--- src/rtl/mux2_sel_arbiter.sv ---
// Round-robin, burst-bounded arbiter driving a registered 2:1 mux select and output stage.
// Latency: request -> grant 1 cycle, grant -> y/y_valid 1 cycle (request -> valid data 2 cycles).
// Backpressure: none; a requester holds req until served, bursts are capped at MAX_BURST under contention.
//
// Ports:
//   clk, rst_n      clock (rising edge) and asynchronous active-low reset
//   req0, req1      requests from requester 0 / 1
//   i0, i1          data from requester 0 / 1 (DW bits)
//   sel             registered mux select (0 -> i0, 1 -> i1), holds while idle
//   gnt0, gnt1      grants decoded from the state register, mutually exclusive
//   y, y_valid      registered mux output and its valid flag
module mux2_sel_arbiter #(
  parameter int DW        = 1,
  parameter int MAX_BURST = 4
) (
  input  logic          clk,
  input  logic          rst_n,
  input  logic          req0,
  input  logic          req1,
  input  logic [DW-1:0] i0,
  input  logic [DW-1:0] i1,
  output logic          sel,
  output logic          gnt0,
  output logic          gnt1,
  output logic [DW-1:0] y,
  output logic          y_valid
);

  localparam int            CW      = $clog2(MAX_BURST) + 1;
  localparam logic [CW-1:0] CNT_MAX = CW'(MAX_BURST - 1);

  typedef enum logic [1:0] {
    IDLE = 2'd0,
    G0   = 2'd1,
    G1   = 2'd2
  } state_e;

  state_e          state_q, state_d;
  logic            last_q, last_d;
  logic [CW-1:0]   cnt_q, cnt_d;
  logic            sel_q, sel_d;
  logic [DW-1:0]   y_q;
  logic            y_valid_q;

  // State register (with last-served and burst counter)
  always_ff @(posedge clk or negedge rst_n) begin
    if (!rst_n) begin
      state_q <= IDLE;
      last_q  <= 1'b1;   // first tie after reset goes to requester 0
      cnt_q   <= '0;
      sel_q   <= 1'b0;
    end else begin
      state_q <= state_d;
      last_q  <= last_d;
      cnt_q   <= cnt_d;
      sel_q   <= sel_d;
    end
  end

  // Next-state logic
  always_comb begin
    state_d = state_q;
    last_d  = last_q;
    cnt_d   = cnt_q;
    case (state_q)
      IDLE: begin
        cnt_d = '0;
        if (req0 && req1)  state_d = last_q ? G0 : G1;
        else if (req0)     state_d = G0;
        else if (req1)     state_d = G1;
      end
      G0: begin
        // Keep the grant unless the burst cap is hit while the other side waits.
        if (req0 && (!req1 || cnt_q < CNT_MAX)) begin
          cnt_d = (cnt_q == CNT_MAX) ? cnt_q : cnt_q + 1'b1;
        end else if (req1) begin
          state_d = G1;
          cnt_d   = '0;
          last_d  = 1'b0;
        end else begin
          state_d = IDLE;
          last_d  = 1'b0;
        end
      end
      G1: begin
        if (req1 && (!req0 || cnt_q < CNT_MAX)) begin
          cnt_d = (cnt_q == CNT_MAX) ? cnt_q : cnt_q + 1'b1;
        end else if (req0) begin
          state_d = G0;
          cnt_d   = '0;
          last_d  = 1'b1;
        end else begin
          state_d = IDLE;
          last_d  = 1'b1;
        end
      end
      default: begin
        state_d = IDLE;
        cnt_d   = '0;
      end
    endcase
  end

  // Output logic: select follows the upcoming grant state and holds while idle,
  // so it always matches the grant registered alongside it.
  always_comb begin
    sel_d = sel_q;
    if (state_d == G0)      sel_d = 1'b0;
    else if (state_d == G1) sel_d = 1'b1;
    gnt0 = (state_q == G0);
    gnt1 = (state_q == G1);
  end

  // Data stage: driven from the registered state only, never from raw requests.
  always_ff @(posedge clk or negedge rst_n) begin
    if (!rst_n) begin
      y_q       <= '0;
      y_valid_q <= 1'b0;
    end else begin
      case (state_q)
        G0: begin
          y_q       <= i0;
          y_valid_q <= 1'b1;
        end
        G1: begin
          y_q       <= i1;
          y_valid_q <= 1'b1;
        end
        default: y_valid_q <= 1'b0;
      endcase
    end
  end

  assign sel     = sel_q;
  assign y       = y_q;
  assign y_valid = y_valid_q;

endmodule
--- config.mk ---
export PLATFORM = ihp-sg13g2
export DESIGN_NAME = mux2_sel_arbiter
export DESIGN_NICKNAME = d
export VERILOG_FILES = /design/src/rtl/mux2_sel_arbiter.sv
export SDC_FILE = /design/constraint.sdc
export NUM_CORES = 1
export LEC_CHECK = 0
export ABC_AREA = 1
export BUFFER_PORTS_ARGS = -buffer_cell sg13g2_buf_2
export CORE_AREA = 20 20 83 86
export DETAILED_ROUTE_END_ITERATION = 7
export DIE_AREA = 0 0 103 106
export REMOVE_ABC_BUFFERS = 1
export SYNTH_ARGS = -nofsm -noshare
export SYNTH_HDL_FRONTEND = slang
export SYNTH_SLANG_ARGS = --single-unit
--- constraint.sdc ---
create_clock -name clk -period 1.9 [get_ports clk]
set_input_delay 0.19 -clock clk [delete_from_list [all_inputs] [get_ports clk]]
set_output_delay 0.19 -clock clk [all_outputs]
set_load 0.03 [all_outputs]
--- ihp-sg13g2_excerpts/config.mk ---
# From ihp-sg13g2/config.mk (excerpt)
# A value set with ?= is a default, which the design's own settings replace.
export DONT_USE_CELLS += \
sg13g2_lgcp_1 \
sg13g2_sighold \
sg13g2_slgcp_1 \
sg13g2_dfrbp_2
export CORE_MARGIN ?= 17.5
export PLACE_DENSITY ?= 0.65
export MIN_ROUTING_LAYER    ?= Metal2
export MAX_ROUTING_LAYER    ?= Metal5
--- ihp-sg13g2_excerpts/tech.lef ---
# From ihp-sg13g2/lef/sg13g2_tech.lef (excerpt)
LAYER Metal2
  TYPE ROUTING ;
  DIRECTION VERTICAL ;
  PITCH 0.48 ;
  WIDTH 0.20 ;
END Metal2
LAYER Metal3
  TYPE ROUTING ;
  DIRECTION HORIZONTAL ;
  PITCH 0.42 ;
  WIDTH 0.20 ;
END Metal3
LAYER Metal4
  TYPE ROUTING ;
  DIRECTION VERTICAL ;
  PITCH 0.48 ;
  WIDTH 0.20 ;
END Metal4
LAYER Metal5
  TYPE ROUTING ;
  DIRECTION HORIZONTAL ;
  PITCH 0.42 ;
  WIDTH 0.20 ;
END Metal5
# From ihp-sg13g2/lef/sg13g2_stdcell.lef (excerpt)
SITE CoreSite
  CLASS CORE ;
  SIZE 0.48 BY 3.78 ;
END CoreSite
--- ihp-sg13g2_excerpts/setRC.tcl ---
# From ihp-sg13g2/setRC.tcl (excerpt)
# kohm/um and pF/um, for estimates until the routed wires are extracted.
set_layer_rc -layer Metal2 -resistance 2.53519E-03 -capacitance 1.69121E-04
set_layer_rc -layer Metal3 -resistance 1.54329E-03 -capacitance 1.82832E-04
set_layer_rc -layer Metal4 -resistance 6.31424E-04 -capacitance 1.66454E-04
set_layer_rc -layer Metal5 -resistance 6.84051E-04 -capacitance 8.57431E-05
set_wire_rc -signal -resistance 2.07259E-03 -capacitance 1.73072E-04
set_wire_rc -clock -resistance 2.48603E-03 -capacitance 1.44812E-04
--- ihp-sg13g2_excerpts/cells.lib ---
/* Parts of the Liberty data used for synthesis and timing (excerpt, values as in the source).
   Cells: for some kinds of gate, the type with the most instances after synthesis of the first run.
   Some cells of the worst setup path after layout of the first run are included. Some of that
   path's arcs have their delay table, with only the index points near the path's slews and loads.
   The other tables are samples, cut to their first index points. Other cells, attributes and tables
   are omitted. */
/* ihp-sg13g2/lib/sg13g2_stdcell_typ_1p20V_25C.lib */
library (sg13g2_stdcell_typ_1p20V_25C) {
  delay_model : table_lookup;
  capacitive_load_unit (1,pf);
  leakage_power_unit : "1pW";
  time_unit : "1ns";
  voltage_unit : "1V";
  nom_temperature : 25;
  nom_voltage : 1.2;
  operating_conditions (sg13g2_stdcell_typ_1p20V_25C) {
    process : 1;
    temperature : 25;
    voltage : 1.2;
  }
  lu_table_template (TIMING_DELAY_7x7ds1) {
    variable_1 : input_net_transition;
    variable_2 : total_output_net_capacitance;
  }
  power_lut_template (passive_POWER_7x1ds1) {
    variable_1 : input_transition_time;
  }
  cell (sg13g2_buf_2) {
    area : 9.072;
    pin (X) {
      direction : "output";
      function : "A";
      timing () {
        related_pin : "A";
        timing_sense : positive_unate;
        timing_type : combinational;
        cell_rise (TIMING_DELAY_7x7ds1) {
          index_1 ("0.0186, 0.0966, 0.174");
          index_2 ("0.001, 0.0468");
          values ( \
            "0.0560683, 0.126202", \
            "0.0935084, 0.164723", \
            "0.117733, 0.190429" \
          );
        }
      }
    }
    pin (A) {
      direction : "input";
      capacitance : 0.00261926;
    }
  }
  cell (sg13g2_dfrbpq_1) {
    area : 48.9888;
    cell_leakage_power : 510.516;
    pin (Q) {
      direction : "output";
      function : "IQ";
      timing () {
        related_pin : "CLK";
        timing_sense : non_unate;
        timing_type : rising_edge;
        cell_rise (TIMING_DELAY_7x7ds1) {
          index_1 ("0.0186, 0.0966, 0.174");
          index_2 ("0.001, 0.0234");
          values ( \
            "0.156312, 0.221556", \
            "0.193883, 0.259702", \
            "0.219552, 0.28525" \
          );
        }
      }
    }
    pin (CLK) {
      direction : "input";
      capacitance : 0.00276968;
      internal_power () {
        rise_power (passive_POWER_7x1ds1) {
          index_1 ("0.0186, 0.0966, 0.174");
          values ( \
            "0.0110468, 0.0106605, 0.0106869" \
          );
        }
      }
    }
    pin (D) {
      direction : "input";
      capacitance : 0.00141962;
    }
    pin (RESET_B) {
      direction : "input";
      capacitance : 0.00508666;
    }
    ff (IQ,IQN) {
      clear : "RESET_B'";
      clocked_on : "CLK";
      next_state : "D";
    }
  }
  cell (sg13g2_inv_1) {
    area : 5.4432;
    cell_leakage_power : 63.0032;
    pin (Y) {
      direction : "output";
      function : "!(A)";
    }
    pin (A) {
      direction : "input";
      capacitance : 0.00286745;
    }
  }
  cell (sg13g2_nand2_1) {
    area : 7.2576;
    cell_leakage_power : 81.2456;
    pin (Y) {
      direction : "output";
      function : "!(A*B)";
    }
    pin (A) {
      direction : "input";
      capacitance : 0.00288593;
    }
    pin (B) {
      direction : "input";
      capacitance : 0.00297812;
    }
  }
  cell (sg13g2_nor2b_2) {
    area : 12.7008;
    cell_leakage_power : 219.031;
    pin (Y) {
      direction : "output";
      function : "!(A+!B_N)";
      timing () {
        related_pin : "B_N";
        timing_sense : positive_unate;
        timing_type : combinational;
        cell_rise (TIMING_DELAY_7x7ds1) {
          index_1 ("0.0186, 0.0966, 0.174");
          index_2 ("0.001, 0.0468");
          values ( \
            "0.0785573, 0.213982", \
            "0.116584, 0.252127", \
            "0.14183, 0.278166" \
          );
        }
      }
    }
    pin (A) {
      direction : "input";
      capacitance : 0.00567165;
    }
    pin (B_N) {
      direction : "input";
      capacitance : 0.00268047;
    }
  }
  cell (sg13g2_o21ai_1) {
    area : 9.072;
    cell_leakage_power : 126.64;
    pin (Y) {
      direction : "output";
      function : "!((A1+A2)*B1)";
    }
    pin (A1) {
      direction : "input";
      capacitance : 0.00337155;
    }
    pin (A2) {
      direction : "input";
      capacitance : 0.0033406;
    }
    pin (B1) {
      direction : "input";
      capacitance : 0.00320963;
    }
  }
}
After elaboration in Yosys (flattened, before gate mapping)
Index checks and enable logic that the tools add are counted.
{"block": "word_totals", "out_inout_bits": 5, "input_bits": 6, "ff_bits": 9}
{"block": "classes", "addsub": 1, "n_eq_ne": 9, "n_lt_le_gt_ge": 1, "reduce_logical": 13, "muxes": 22}
{"op": "3-bit two-way mux", "count": 5}
{"op": "2-bit two-way mux", "count": 7}
{"op": "1-bit two-way mux", "count": 6}
{"op": "3-bit by 2-bit inequality test with 1-bit output (second input constant)", "count": 2}
{"op": "2-bit one-hot mux with 3 select lines", "count": 1}
{"op": "3-bit one-hot mux with 2 select lines", "count": 1}
{"op": "2-bit by 1-bit == test with 1-bit output (second input constant)", "count": 2}
{"op": "2-bit == test (second input constant)", "count": 2}
{"op": "2-bit inequality test (second input constant)", "count": 2}
{"op": "1-bit one-hot mux with 2 select lines", "count": 2}
{"op": "2-bit nonzero test", "count": 2}
{"op": "3-bit by 1-bit adder with 3-bit output (second input constant)", "count": 1}
{"op": "3-bit by 2-bit == test with 1-bit output (second input constant)", "count": 1}
{"op": "1-bit logical AND", "count": 3}
{"op": "3-bit by 2-bit less-than comparator with 1-bit output (second input constant)", "count": 1}
{"op": "3-bit AND reduction", "count": 1}
{"op": "1-bit logical NOT", "count": 2}
{"op": "2-bit logical NOT", "count": 1}
{"op": "1-bit logical OR", "count": 2}
{"op": "2-bit AND reduction", "count": 1}
{"op": "2-bit OR reduction", "count": 1}

Depth between registers and ports, before layout
Gate-level depths: netlist of the first run.
{"block": "depth", "depth_word": 8, "ltp_mapped": 10, "depth_no_buf": 10}

Worst setup path after synthesis of the first run
No wires, ideal clock.
{"block": "synth_path", "path_kind": "register to register", "startpoint": "register state_q[0]", "endpoint": "register sel_q (netlist: sel)", "path_slack_ps": 1018, "required_ps": 1782, "setup_ps": 118, "synth_period_minus_slack_ps": 882, "stages_incl_launch_ff": 6, "arrival_time_ps": 764, "path_cell_list": "dfrbpq_1 nor2b_2 nand3_1 o21ai_1 nor2b_1 nor2b_2"}
{"block": "synth_between", "word_cells_on_any_way": 13, "classes_between": "eq/ne (4); mux (7); reduce/logical (2)"}
{"element": "start, declared", "line": "38", "source": "state_e state_q, state_d;"}
{"element": "start signal, assigned", "line": "53", "source": "state_q <= state_d;"}
{"element": "2-bit by 1-bit == test with 1-bit output *"}
{"element": "net gnt0", "line": "23", "source": "output logic gnt0,"}
{"element": "2-bit one-hot mux with 3 select lines *", "line": "65", "source": "case (state_q)"}
{"element": "2-bit by 1-bit == test with 1-bit output or 2-bit == test (tied branches)", "line": "108, 109"}
{"element": "1-bit two-way mux or 2-bit nonzero test (tied branches)"}
{"element": "end signal, assigned", "line": "56", "source": "sel_q <= sel_d;"}
{"element": "end, declared", "line": "41", "source": "logic sel_q, sel_d;"}
The timed path passes the listed nets; every way through them passes the cells marked *.
A chain may end at the register's enable or synchronous reset.

Final worst setup path of the first run
{"block": "layout_path", "startpoint": "register state_q[0]", "endpoint": "output gnt0"}
{"block": "layout_between", "elab_chain_cells": 1}
{"element": "2-bit by 1-bit == test with 1-bit output", "line": "110", "source": "gnt0 = (state_q == G0);"}
{"element": "end, declared", "line": "23"}
No other way between the ends.

Cells and area after synthesis of the first run, for the excerpt's cell types
{"lib_cell": "nand2_1", "count": 17, "total_area_um2": 123.4}
{"lib_cell": "dfrbpq_1", "count": 9, "total_area_um2": 440.9}
{"lib_cell": "inv_1", "count": 7, "total_area_um2": 38.1}
{"lib_cell": "o21ai_1", "count": 5, "total_area_um2": 45.4}
{"lib_cell": "nor2b_2", "count": 3, "total_area_um2": 38.1}
{"lib_cell": "other types (9)", "count": 19, "total_area_um2": 190.5}
{"lib_cell": "total", "count": 60, "total_area_um2": 876.4}

Slew, load and delay along the final worst setup path of the first run
Extracted parasitics: loads include the wires, and delays are computed at the effective capacitance, not at the whole load.
{"block": "layout_path_start", "path_kind": "register to output", "launch_clk_at_ns": 0.1576}
{"lib_cell": "dfrbpq_1", "pins": "CLK to Q", "edge_in_out": "rise to rise", "input_wire_delay_ns": 0.0000, "in_slew_ns": 0.0562, "fanout": 4, "load_pF": 0.0184, "arc_delay_ns": 0.2253}
{"lib_cell": "nor2b_2", "pins": "B_N to Y", "edge_in_out": "rise to rise", "input_wire_delay_ns": 0.0000, "in_slew_ns": 0.0824, "fanout": 5, "load_pF": 0.0242, "arc_delay_ns": 0.1783}
{"lib_cell": "buf_2", "pins": "A to X", "edge_in_out": "rise to rise", "input_wire_delay_ns": 0.0002, "in_slew_ns": 0.1168, "fanout": 1, "load_pF": 0.0329, "arc_delay_ns": 0.1494}
{"block": "layout_capture", "arrival_time_ns": 0.7112, "required_ns": 1.7100, "path_slack_ns": 0.9988}

==> impl_results.md, run 1 <==
- # hold bufs at CTS: 0
- TAP cells: 0
- Share of layout cells above drive strength 1: 33.3%
- Metal3 wire length: 532 µm
- GPL Wtd Cong: 0.484
- Sw Ratio: 31.0%
- WP data required: 1.71 ns
- Placed cell count: just over 70
- Most frequent cells after synthesis: 17 x nand2_1, 9 x dfrbpq_1, 7 x inv_1, 5 x nand2_2, 5 x o21ai_1
- Total CTS buffers: 3
- Cell Pwr Density: between 700 and 800 nW/µm²
- Area grow syn2layout: 14.9%
- Yosys warnings: 1
- Hold Vio Cnt, Final: 0
- Vias in the first global route: 401
- Top cell type's share of synthesized area: 50.3%
- Delay-heaviest family, CP: flip-flops
- Slew HR: 93.8%
- Clock Skew: 0.00648 ns
- Final setup TNS: 0 ns
- Status: complete, no violations
- Switch Pwr: 224 µW
- CP Max Fanout: 5
- Worst Max-Slew Pin Slew: 0.155 ns
- Starting Density: 23.2%
- Cell with the most instances after synthesis: nand2_1
- 1st-pass router iterations: 2
- Setup Buffers After CTS: 0
- RSZ-0062 raised after global routing: no
- Root buffer cell: buf_2
- Hpwl dp: 1150 µm
- Slowest cell delay on critical path: about 0.23 ns
- Worst-path clk slew: 0.06 ns
- Non-Filler Cell Area, Final: 1010 µm²
- Post-route setup slack: between 0.9 and 1 ns
- Max-cap violations: 0
- Post-DRT Antenna Nets: 0
- Metal4 wire length: 5 µm
- Maximum buffer depth of the clock tree: 2
- CTS tree: built
- Worst Hold Class: primary input to asynchronous set/reset pin
- Rows: 16
- Fin cells: 75
- Core ar.: 3770 µm²
- Die X-Extent: just over 100 µm
- Seq cells post-synth: 9
- DP Worst Slack: 1.04 ns
- First-pass GRT wire length: 2170 µm
- Iter 0 DRT Violations: 7
- GRT Metal2 Usage: 5.15%
- FF-to-FF path depth: 5
- Insertion delay to the later sink of the worst-skew pair: 0.16 ns
- CP bufs+invs: 1
- Post-CTS Resized: 0
- Largest cells by area after synthesis: dfrbpq_1 50%, nand2_1 14%, nand2_2 6.2%
- Seq/Total Area, Yosys: about half
- Post-synth top area cell: dfrbpq_1
- Crit path depth: 2
- P_leak: 0.173 µW
- Die height: 106 µm
- DR DRC count: 0
- Vias: 381
- Ant diodes: 0
- Number of vias per cell: 5.08
- Final wirelength: 1360 µm
- Fmax: 1110 MHz
- WS Path Type: flip-flop to output port
- Final setup fails: 0
- Synth unique cells: 14
- Ys flop type: dfrbpq_1
- Data arrival time of the critical path: between 0.7 and 0.8 ns
- Sequential share of power: about 54%
- Initial antenna violation count: 0
- Num ports: 11
- CTS sink count: 9
- Max Slew Vio Count: 0
- Metal4 GRT Util: 0%
- Nets: 82
- DRT Metal2 WL: 821 µm
- Deepest level of the CTS H-tree: 1
- Internal power: 497 µW
- Crit share post-route: roughly 47%
- Grt Metal3 use: under 10%
- Power share of the combinational group: 35.8%
- Port buffer count: 10
- Post-Syn Instances: 60
- Wirelength per Cell: between 15 and 20 µm
- Max-fanout violation count: 0
- Synthesized area: 876 µm²
- Gr busiest metal: Metal2
- Crit path cell chain: nor2b_2 -> buf_2
- Syn Area/Cell: between 10 and 15 µm²
- Largest net degree at the start of global routing: 8
- Max VDD drop: 2.97 mV
- Startpoint type of the worst setup path: flip-flop
- CP endpoint kind: output port
- Overflow after GRT: 0
- Die ar.: around 11000 µm²
- Placed Instance Area: 974 µm²
- Total track usage: 1.88%
- Clock power share: about a tenth
- Min Tclk post-route: 0.901 ns
- Slowest cell on crit path: dfrbpq_1
## per-stage QoR
stage	util (%)	hold WS, ns	power, µW
detailed placement	25.8	0.291	658
global route	26.7	0.218	765
CTS	26.7	0.219	729
finish	26.7	0.221	721
global placement	25.8	0.283	656
floorplan	-	0.268	583
## power by group through the flow
stage / registers (µW) / logic (µW) / clock network, µW
6_report: 390 / 258 / 72.3
5_1_grt: 396 / 286 / 82.7
4_1_cts: 392 / 263 / 74.6
3_5_place_dp: 396 / 262 / 0
3_3_place_gp: 395 / 261 / 0
2_1_floorplan: 417 / 166 / 0
## layout make-up
class                   instances  area, µm²
fillers                       278       2770
repair buffers                 11       98.0
flip-flops and latches          9        441
inverters                       8       45.4
clock buffers                   3       27.2
clock inverters                 1       5.44
multi-input cells              43        390
## layer usage
metal,up-vias,part of all wire [%]
Metal4,0,0.37
Metal2,156,60
Metal1,223,-
Metal3,2,39
Metal5,-,0
## state kept, by name, indices dropped and copies added (netlist names)
| name | cells |
|---|---|
| y_valid | 1 |
| state_q | 2 |
| cnt_q | 3 |
| sel | 1 |
| last_q | 1 |
| y | 1 |
## placed cells by master, fill, tap and decap left out
cell	netlist	final
a21oi_1	2	2
a21oi_2	1	1
buf_1	0	1
buf_2	0	13
dfrbpq_1	9	9
inv_1	7	8
inv_2	1	1
nand2_1	17	17
nand2_2	5	5
nand3_1	4	4
nor2_1	2	2
nor2_2	1	1
nor2b_1	2	2
nor2b_2	3	3
nor3_2	1	1
o21ai_1	5	5
## path summary, 6_finish.rpt
path	endpoint	slack, ns	from
min	state_q[0]	0.22	rst_n
max reg2reg	cnt_q[2]	1.02	state_q[0]
max	gnt0	1.0	state_q[0]
max in group asynchronous	cnt_q[2]	1.45	rst_n
min reg2reg	last_q	0.30	last_q
min in group clk	y	0.22	i0
## cell families (layout without fill, tap and decap cells)
group,after synthesis,after routing,share of synthesized area (%)
buffers and inverters,8,23,5.18
AOI/OAI and AO/OA,8,8,8.90
and+or+nand+nor,35,35,35.6
DFF,9,9,50.3
Power figures use the tool's default switching activity.
==> inputs of run 2 (changes only) <==
- ABC_AREA: 1 -> 0
- clock period: 1.9 -> 0.81 ns (I/O delays scaled with it)
==> impl_results.md, run 2 <==
- Largest net degree at the start of global routing: 9
- Data arrival time of the critical path: 0.88 ns
- 1st-pass router iterations: 4
- Final setup fails: 4
- Largest register FFs: 3
- Iter 0 DRT Violations: 47
- Wirelength per Cell: 21.2 µm
- Hpwl dp: 1540 µm
- Area grow syn2layout: 29.3%
- Switch Pwr: 357 µW
- Vias in the first global route: approximately 560
- Synth unique cells: 22
- Min Tclk post-route: roughly 0.85 ns
- Crit share post-route: 105%
- Core ar.: 3770 µm²
- Die X-Extent: 103 µm
- Hold Vio Cnt, Final: 0
- Max Slew Vio Count: 0
- Internal power: slightly above 1000 µW
- Overflow after GRT: 0
- Die height: about 110 µm
- Seq cells post-synth: 9
- WP data required: 0.84 ns
- Maximum buffer depth of the clock tree: 2
- # hold bufs at CTS: 0
- Status: finished, violations left
- DP Worst Slack: -0.0459 ns
- Post-synth top area cell: dfrbpq_1
- Port buffer count: 10
- Largest cells by area after synthesis: dfrbpq_1 43%, o21ai_1 6.2%, mux2_1 5.3%
- CP Max Fanout: 3
- Yosys warnings: 1
- Ant diodes: 0
- Cell Pwr Density: slightly above 1000 nW/µm²
- Share of layout cells above drive strength 1: 25.8%
- Nets: 104
- Area of the multi-input gates: ~490 µm²
- Deepest level of the CTS H-tree: 1
- Clock power share: 12.3%
- Post-DRT Antenna Nets: 0
- Number of vias per cell: 5.84
- Sw Ratio: 26.0%
- Post-route setup slack: -0.0396 ns
- Fin util: between 30% and 40%
- Vias: about 570
- WS Path Type: flip-flop to flip-flop
- GPL Wtd Cong: 0.492
- Regs by FF count: cnt_q (3), state_q (2)
- CTS sink count: 9
- Clock Skew: 0.00568 ns
- Post-Syn Instances: 64
- Num ports: 11
- Total track usage: 2.65%
- Sequential share of power: 55.0%
- Insertion delay to the later sink of the worst-skew pair: 0.15 ns
- Sequential cell area: 446 µm²
- Failing checks: setup timing
- FF-to-FF path depth: 4
- Worst-path clk slew: around 0.060 ns
- Seq/Total Area, Yosys: 42.9%
- Register name with the most flops: cnt_q
- Max VDD drop: 4.54 mV
- Most common cell after layout, fill and taps aside: buf_1
- Die ar.: between 10000 and 15000 µm²
- Commonest cells after routing, fill and taps aside: 20 x buf_1, 12 x buf_2, 7 x o21ai_1
- Min Hold Slack: 0.148 ns
- Worst Hold Class: primary input to asynchronous set/reset pin
- Power share of the combinational group: around 33%
- Starting Density: around 27%
- Root buffer cell: buf_2
- P_leak: 0.160 µW
- Total CTS buffers: 3
- TAP cells: 0
- Tot Pwr: ~1400 µW
- Final wirelength: 2050 µm
- DR DRC count: 0
- First-pass GRT wire length: between 3000 and 4000 µm
- Syn Area/Cell: 16.0 µm²
- Ys flop type: dfrbpq_1
- Worst Max-Slew Pin Slew: 0.183 ns
- # fillers: 252
- Max-fanout violation count: 0
- Startpoint type of the worst setup path: flip-flop
- Slew HR: 92.7%
- Top cell type's share of synthesized area: between 40% and 50%
- Initial antenna violation count: 0
- CP endpoint kind: flip-flop
- Most frequent cells after synthesis: 9 x dfrbpq_1, 7 x o21ai_1, 6 x nand2_1, 6 x nor2_1
- Synthesized area: 1030 µm²
- Cell with the most instances after synthesis: dfrbpq_1
- CTS tree: built
- Fmax: 1180 MHz
- Max-cap violations: 0
- RSZ-0062 raised after global routing: yes
- Rows: 16
## run 2: changes by cell type after synthesis, moves of 3 or more
cell      delta
nand2_1     -11
mux2_1       +3
a21oi_1      +3
nand2_2      -5
nor2b_2      -3
nor2_1       +4
a221oi_1     +3
## run 2: final cells by class
type                            count  share of cell area, %
Inverter                            6                   2.73
Timing Repair Buffer               32                   24.0
Clock buffer                        3                   2.05
Multi-Input combinational cell     46                   37.2
Clock inverter                      1                  0.410
Sequential cell                     9                   33.6
## run 2: per-stage QoR
step	TNS, ns	instance area, µm²	std cells
detailed placement	-0.0645	1170	87
finish	-0.0684	1330	97
CTS	-0.0551	1260	93
global route	-0.419	1330	97
global placement	-0.0265	1170	87
floorplan	-0.129	965	61
## run 2: final timing paths
check	from	to	slack, ns
setup / recovery	cnt_q[1]	sel	-0.04
hold / removal	rst_n	cnt_q[1]	0.15
setup reg to reg	cnt_q[1]	sel	-0.04
hold reg to reg	sel	sel	0.32
max in group asynchronous	rst_n	y	0.47
min in group clk	req1	last_q	0.15
## run 2: kinds of logic (layout without fill, tap and decap cells)
group	Yosys count	in the layout	share of synthesized area (%)
AOI/OAI and AO/OA	20	20	20.8
xor gates and xnor gates	1	1	1.41
buffers and inverters	9	42	9.36
DFF	9	9	42.9
muxes	4	4	7.24
and+or+nand+nor	21	21	18.2
## run 2: what timing repair did
item                                    in CTS  in global routing
endpoints found under the setup margin       9                  9
pin swaps                                    2                  2
cloned                                       0                  0
resized for setup                            8                  5
setup buffers                                3                  4
## run 2: worst max-delay path, cell delays in order, from the launching register on
cell and delay [ns]:
dfrbpq_2 0.20, a21oi_2 0.09, mux2_1 0.19, a221oi_1 0.18, a221oi_1 0.07
## run 2: power by group through the flow
| stage | clock network [µW] | logic [µW] | registers (µW) |
|---|---|---|---|
| after global placement | 0 | 361 | 756 |
| after floorplan | 0 | 185 | 803 |
| after global routing | 189 | 489 | 764 |
| after detailed placement | 0 | 370 | 760 |
| final | 169 | 449 | 757 |
| after CTS | 176 | 401 | 757 |
## run 2: per-layer routing
metal   share of wire [%]  track usage (%)  vias up  routed length (µm)
Metal1                  -                -      294                   -
Metal2                 49             6.71      254                1010
Metal3                 45             4.25       18                 924
Metal4                6.0                0        0                 124
Metal5                  0                0        -                   0
==> inputs of run 3 (changes only) <==
- ABC_AREA: 0 -> 1
- clock period: 0.81 -> 1 ns (I/O delays scaled with it)
==> impl_results.md, run 3 (synthesis gave the netlist of run 1 again) <==
- Register name with the most flops: cnt_q
- Die height: 106 µm
- Crit share post-route: approximately nine tenths
- Grt Metal3 use: 2.73%
- Critical path's most frequent cell: nand2_2
- Post-CTS Resized: 0
- FF-to-FF setup slack: 0.12 ns
- Data arrival time of the critical path: 0.92 ns
- Min Tclk post-route: 0.885 ns
- 1st-pass router iterations: 2
- Area grow syn2layout: 14.9%
- Fmax: about 1100 MHz
- Root buffer cell: buf_2
- Max-cap violations: 0
- RR Startpoint: state_q[0]
- CP endpoint kind: flip-flop
- CP Max Fanout: 5
- Hold Vio Cnt, Final: 0
- Setup Buffers After CTS: 0
- Slew HR: 93.8%
- Largest register FFs: 3
- Metal4 GRT Util: 0%
- Post-DRT Antenna Nets: 0
- Slowest cell on crit path: dfrbpq_1
- Cell Pwr Density: ~1400 nW/µm²
- Number of vias per cell: roughly 5.1
- Die X-Extent: approximately 100 µm
- Rows: 16
- Port buffer count: 10
- Starting Density: 23.2%
- FF-to-FF End: cnt_q[2]
- Max Slew Vio Count: 0
- Max VDD drop: approximately 5.6 mV
- WS Path Type: flip-flop to flip-flop
- RSZ-0062 raised after global routing: no
- Total track usage: roughly 1.9%
- Worst-path clk slew: around 0.060 ns
- Most common cell after layout, fill and taps aside: nand2_1
- GRT Metal2 Usage: 5.15%
- Initial antenna violation count: 0
- Regs by FF count: cnt_q (3), state_q (2)
- Iter 0 DRT Violations: 7
- CTS tree: built
- Slowest cell delay on critical path: around 0.23 ns
- Clock Skew: 0.00648 ns
- Maximum buffer depth of the clock tree: 2
- Die ar.: 10900 µm²
- Nets: 82
- Startpoint type of the worst setup path: flip-flop
- Final setup TNS: 0 ns
- Insertion delay to the later sink of the worst-skew pair: 0.16 ns
- TAP cells: 0
- P_leak: 0.173 µW
- CTS sink count: 9
- GPL Wtd Cong: 0.484
- Worst Max-Slew Pin Slew: 0.155 ns
- Worst Hold Class: primary input to asynchronous set/reset pin
- Deepest level of the CTS H-tree: 1
- DR DRC count: 0
- First-pass GRT wire length: 2170 µm
- Wirelength per Cell: 18.1 µm
- Commonest cells after routing, fill and taps aside: 17 x nand2_1, 13 x buf_2, 9 x dfrbpq_1
- Hpwl dp: 1150 µm
- FF-to-FF path depth: 5
- Vias in the first global route: approximately 400
- Largest net degree at the start of global routing: 8
- Share of layout cells above drive strength 1: 33.3%
- Final setup fails: 0
- Ant diodes: 0
- Overflow after GRT: 0
- Status: complete, no violations
- Num ports: 11
- Final wirelength: about 1400 µm
- Core ar.: about 3800 µm²
- Fin util: 26.7%
- # hold bufs at CTS: 0
- Gr busiest metal: Metal2
- Vias: 381
- Total CTS buffers: 3
- WP data required: 1.03 ns
- Crit path cell chain: nor2b_2 -> nand3_1 -> nand2_2 -> nand2_2 -> a21oi_2
- Max-fanout violation count: 0
## run 3: how the worst max path moves through the flow
stage | startpoint | end
5_1_grt | state_q[0] | cnt_q[2]
3_3_place_gp | state_q[0] | sel
6_report | state_q[0] | cnt_q[2]
3_5_place_dp | state_q[0] | cnt_q[2]
2_1_floorplan | state_q[0] | sel
4_1_cts | state_q[0] | cnt_q[2]
## run 3: metrics by stage
step,cell area [µm²],hold WS (ns),power [µW],instances,worst slack (ns)
after global routing,1010,0.128,1450,75,0.0479
after global placement,974,0.283,1250,71,0.133
final,1010,0.131,1370,75,0.115
after detailed placement,974,0.291,1250,71,0.141
after CTS,1010,0.129,1390,75,0.112
after floorplan,876,0.197,1110,60,0.118
## run 3: final cells by class
type                    instances  area (µm²)
repair buffers                 11        98.0
clock inverters                 1        5.44
clock buffers                   3        27.2
fillers                       278        2770
inverters                       8        45.4
flip-flops and latches          9         441
multi-input cells              43         390
## run 3: per-layer routing
| metal | routed length, µm | share of wire (%) |
|---|---|---|
| Metal3 | 532 | 39 |
| Metal2 | 821 | 60 |
| Metal5 | 0 | 0 |
| Metal4 | 5 | 0.37 |
## run 3: power breakdown
| part | internal (µW) | switching [µW] |
|---|---|---|
| logic | 194 | 297 |
| registers | 688 | 54.1 |
| clock network | 62.5 | 74.6 |
## run 3: critical path: cells and delay by family (launching register included)
kind,cells,cell delay [ns]
AOI/OAI and AO/OA,1,0.06
DFF,1,0.23
and+or+nand+nor,4,0.48
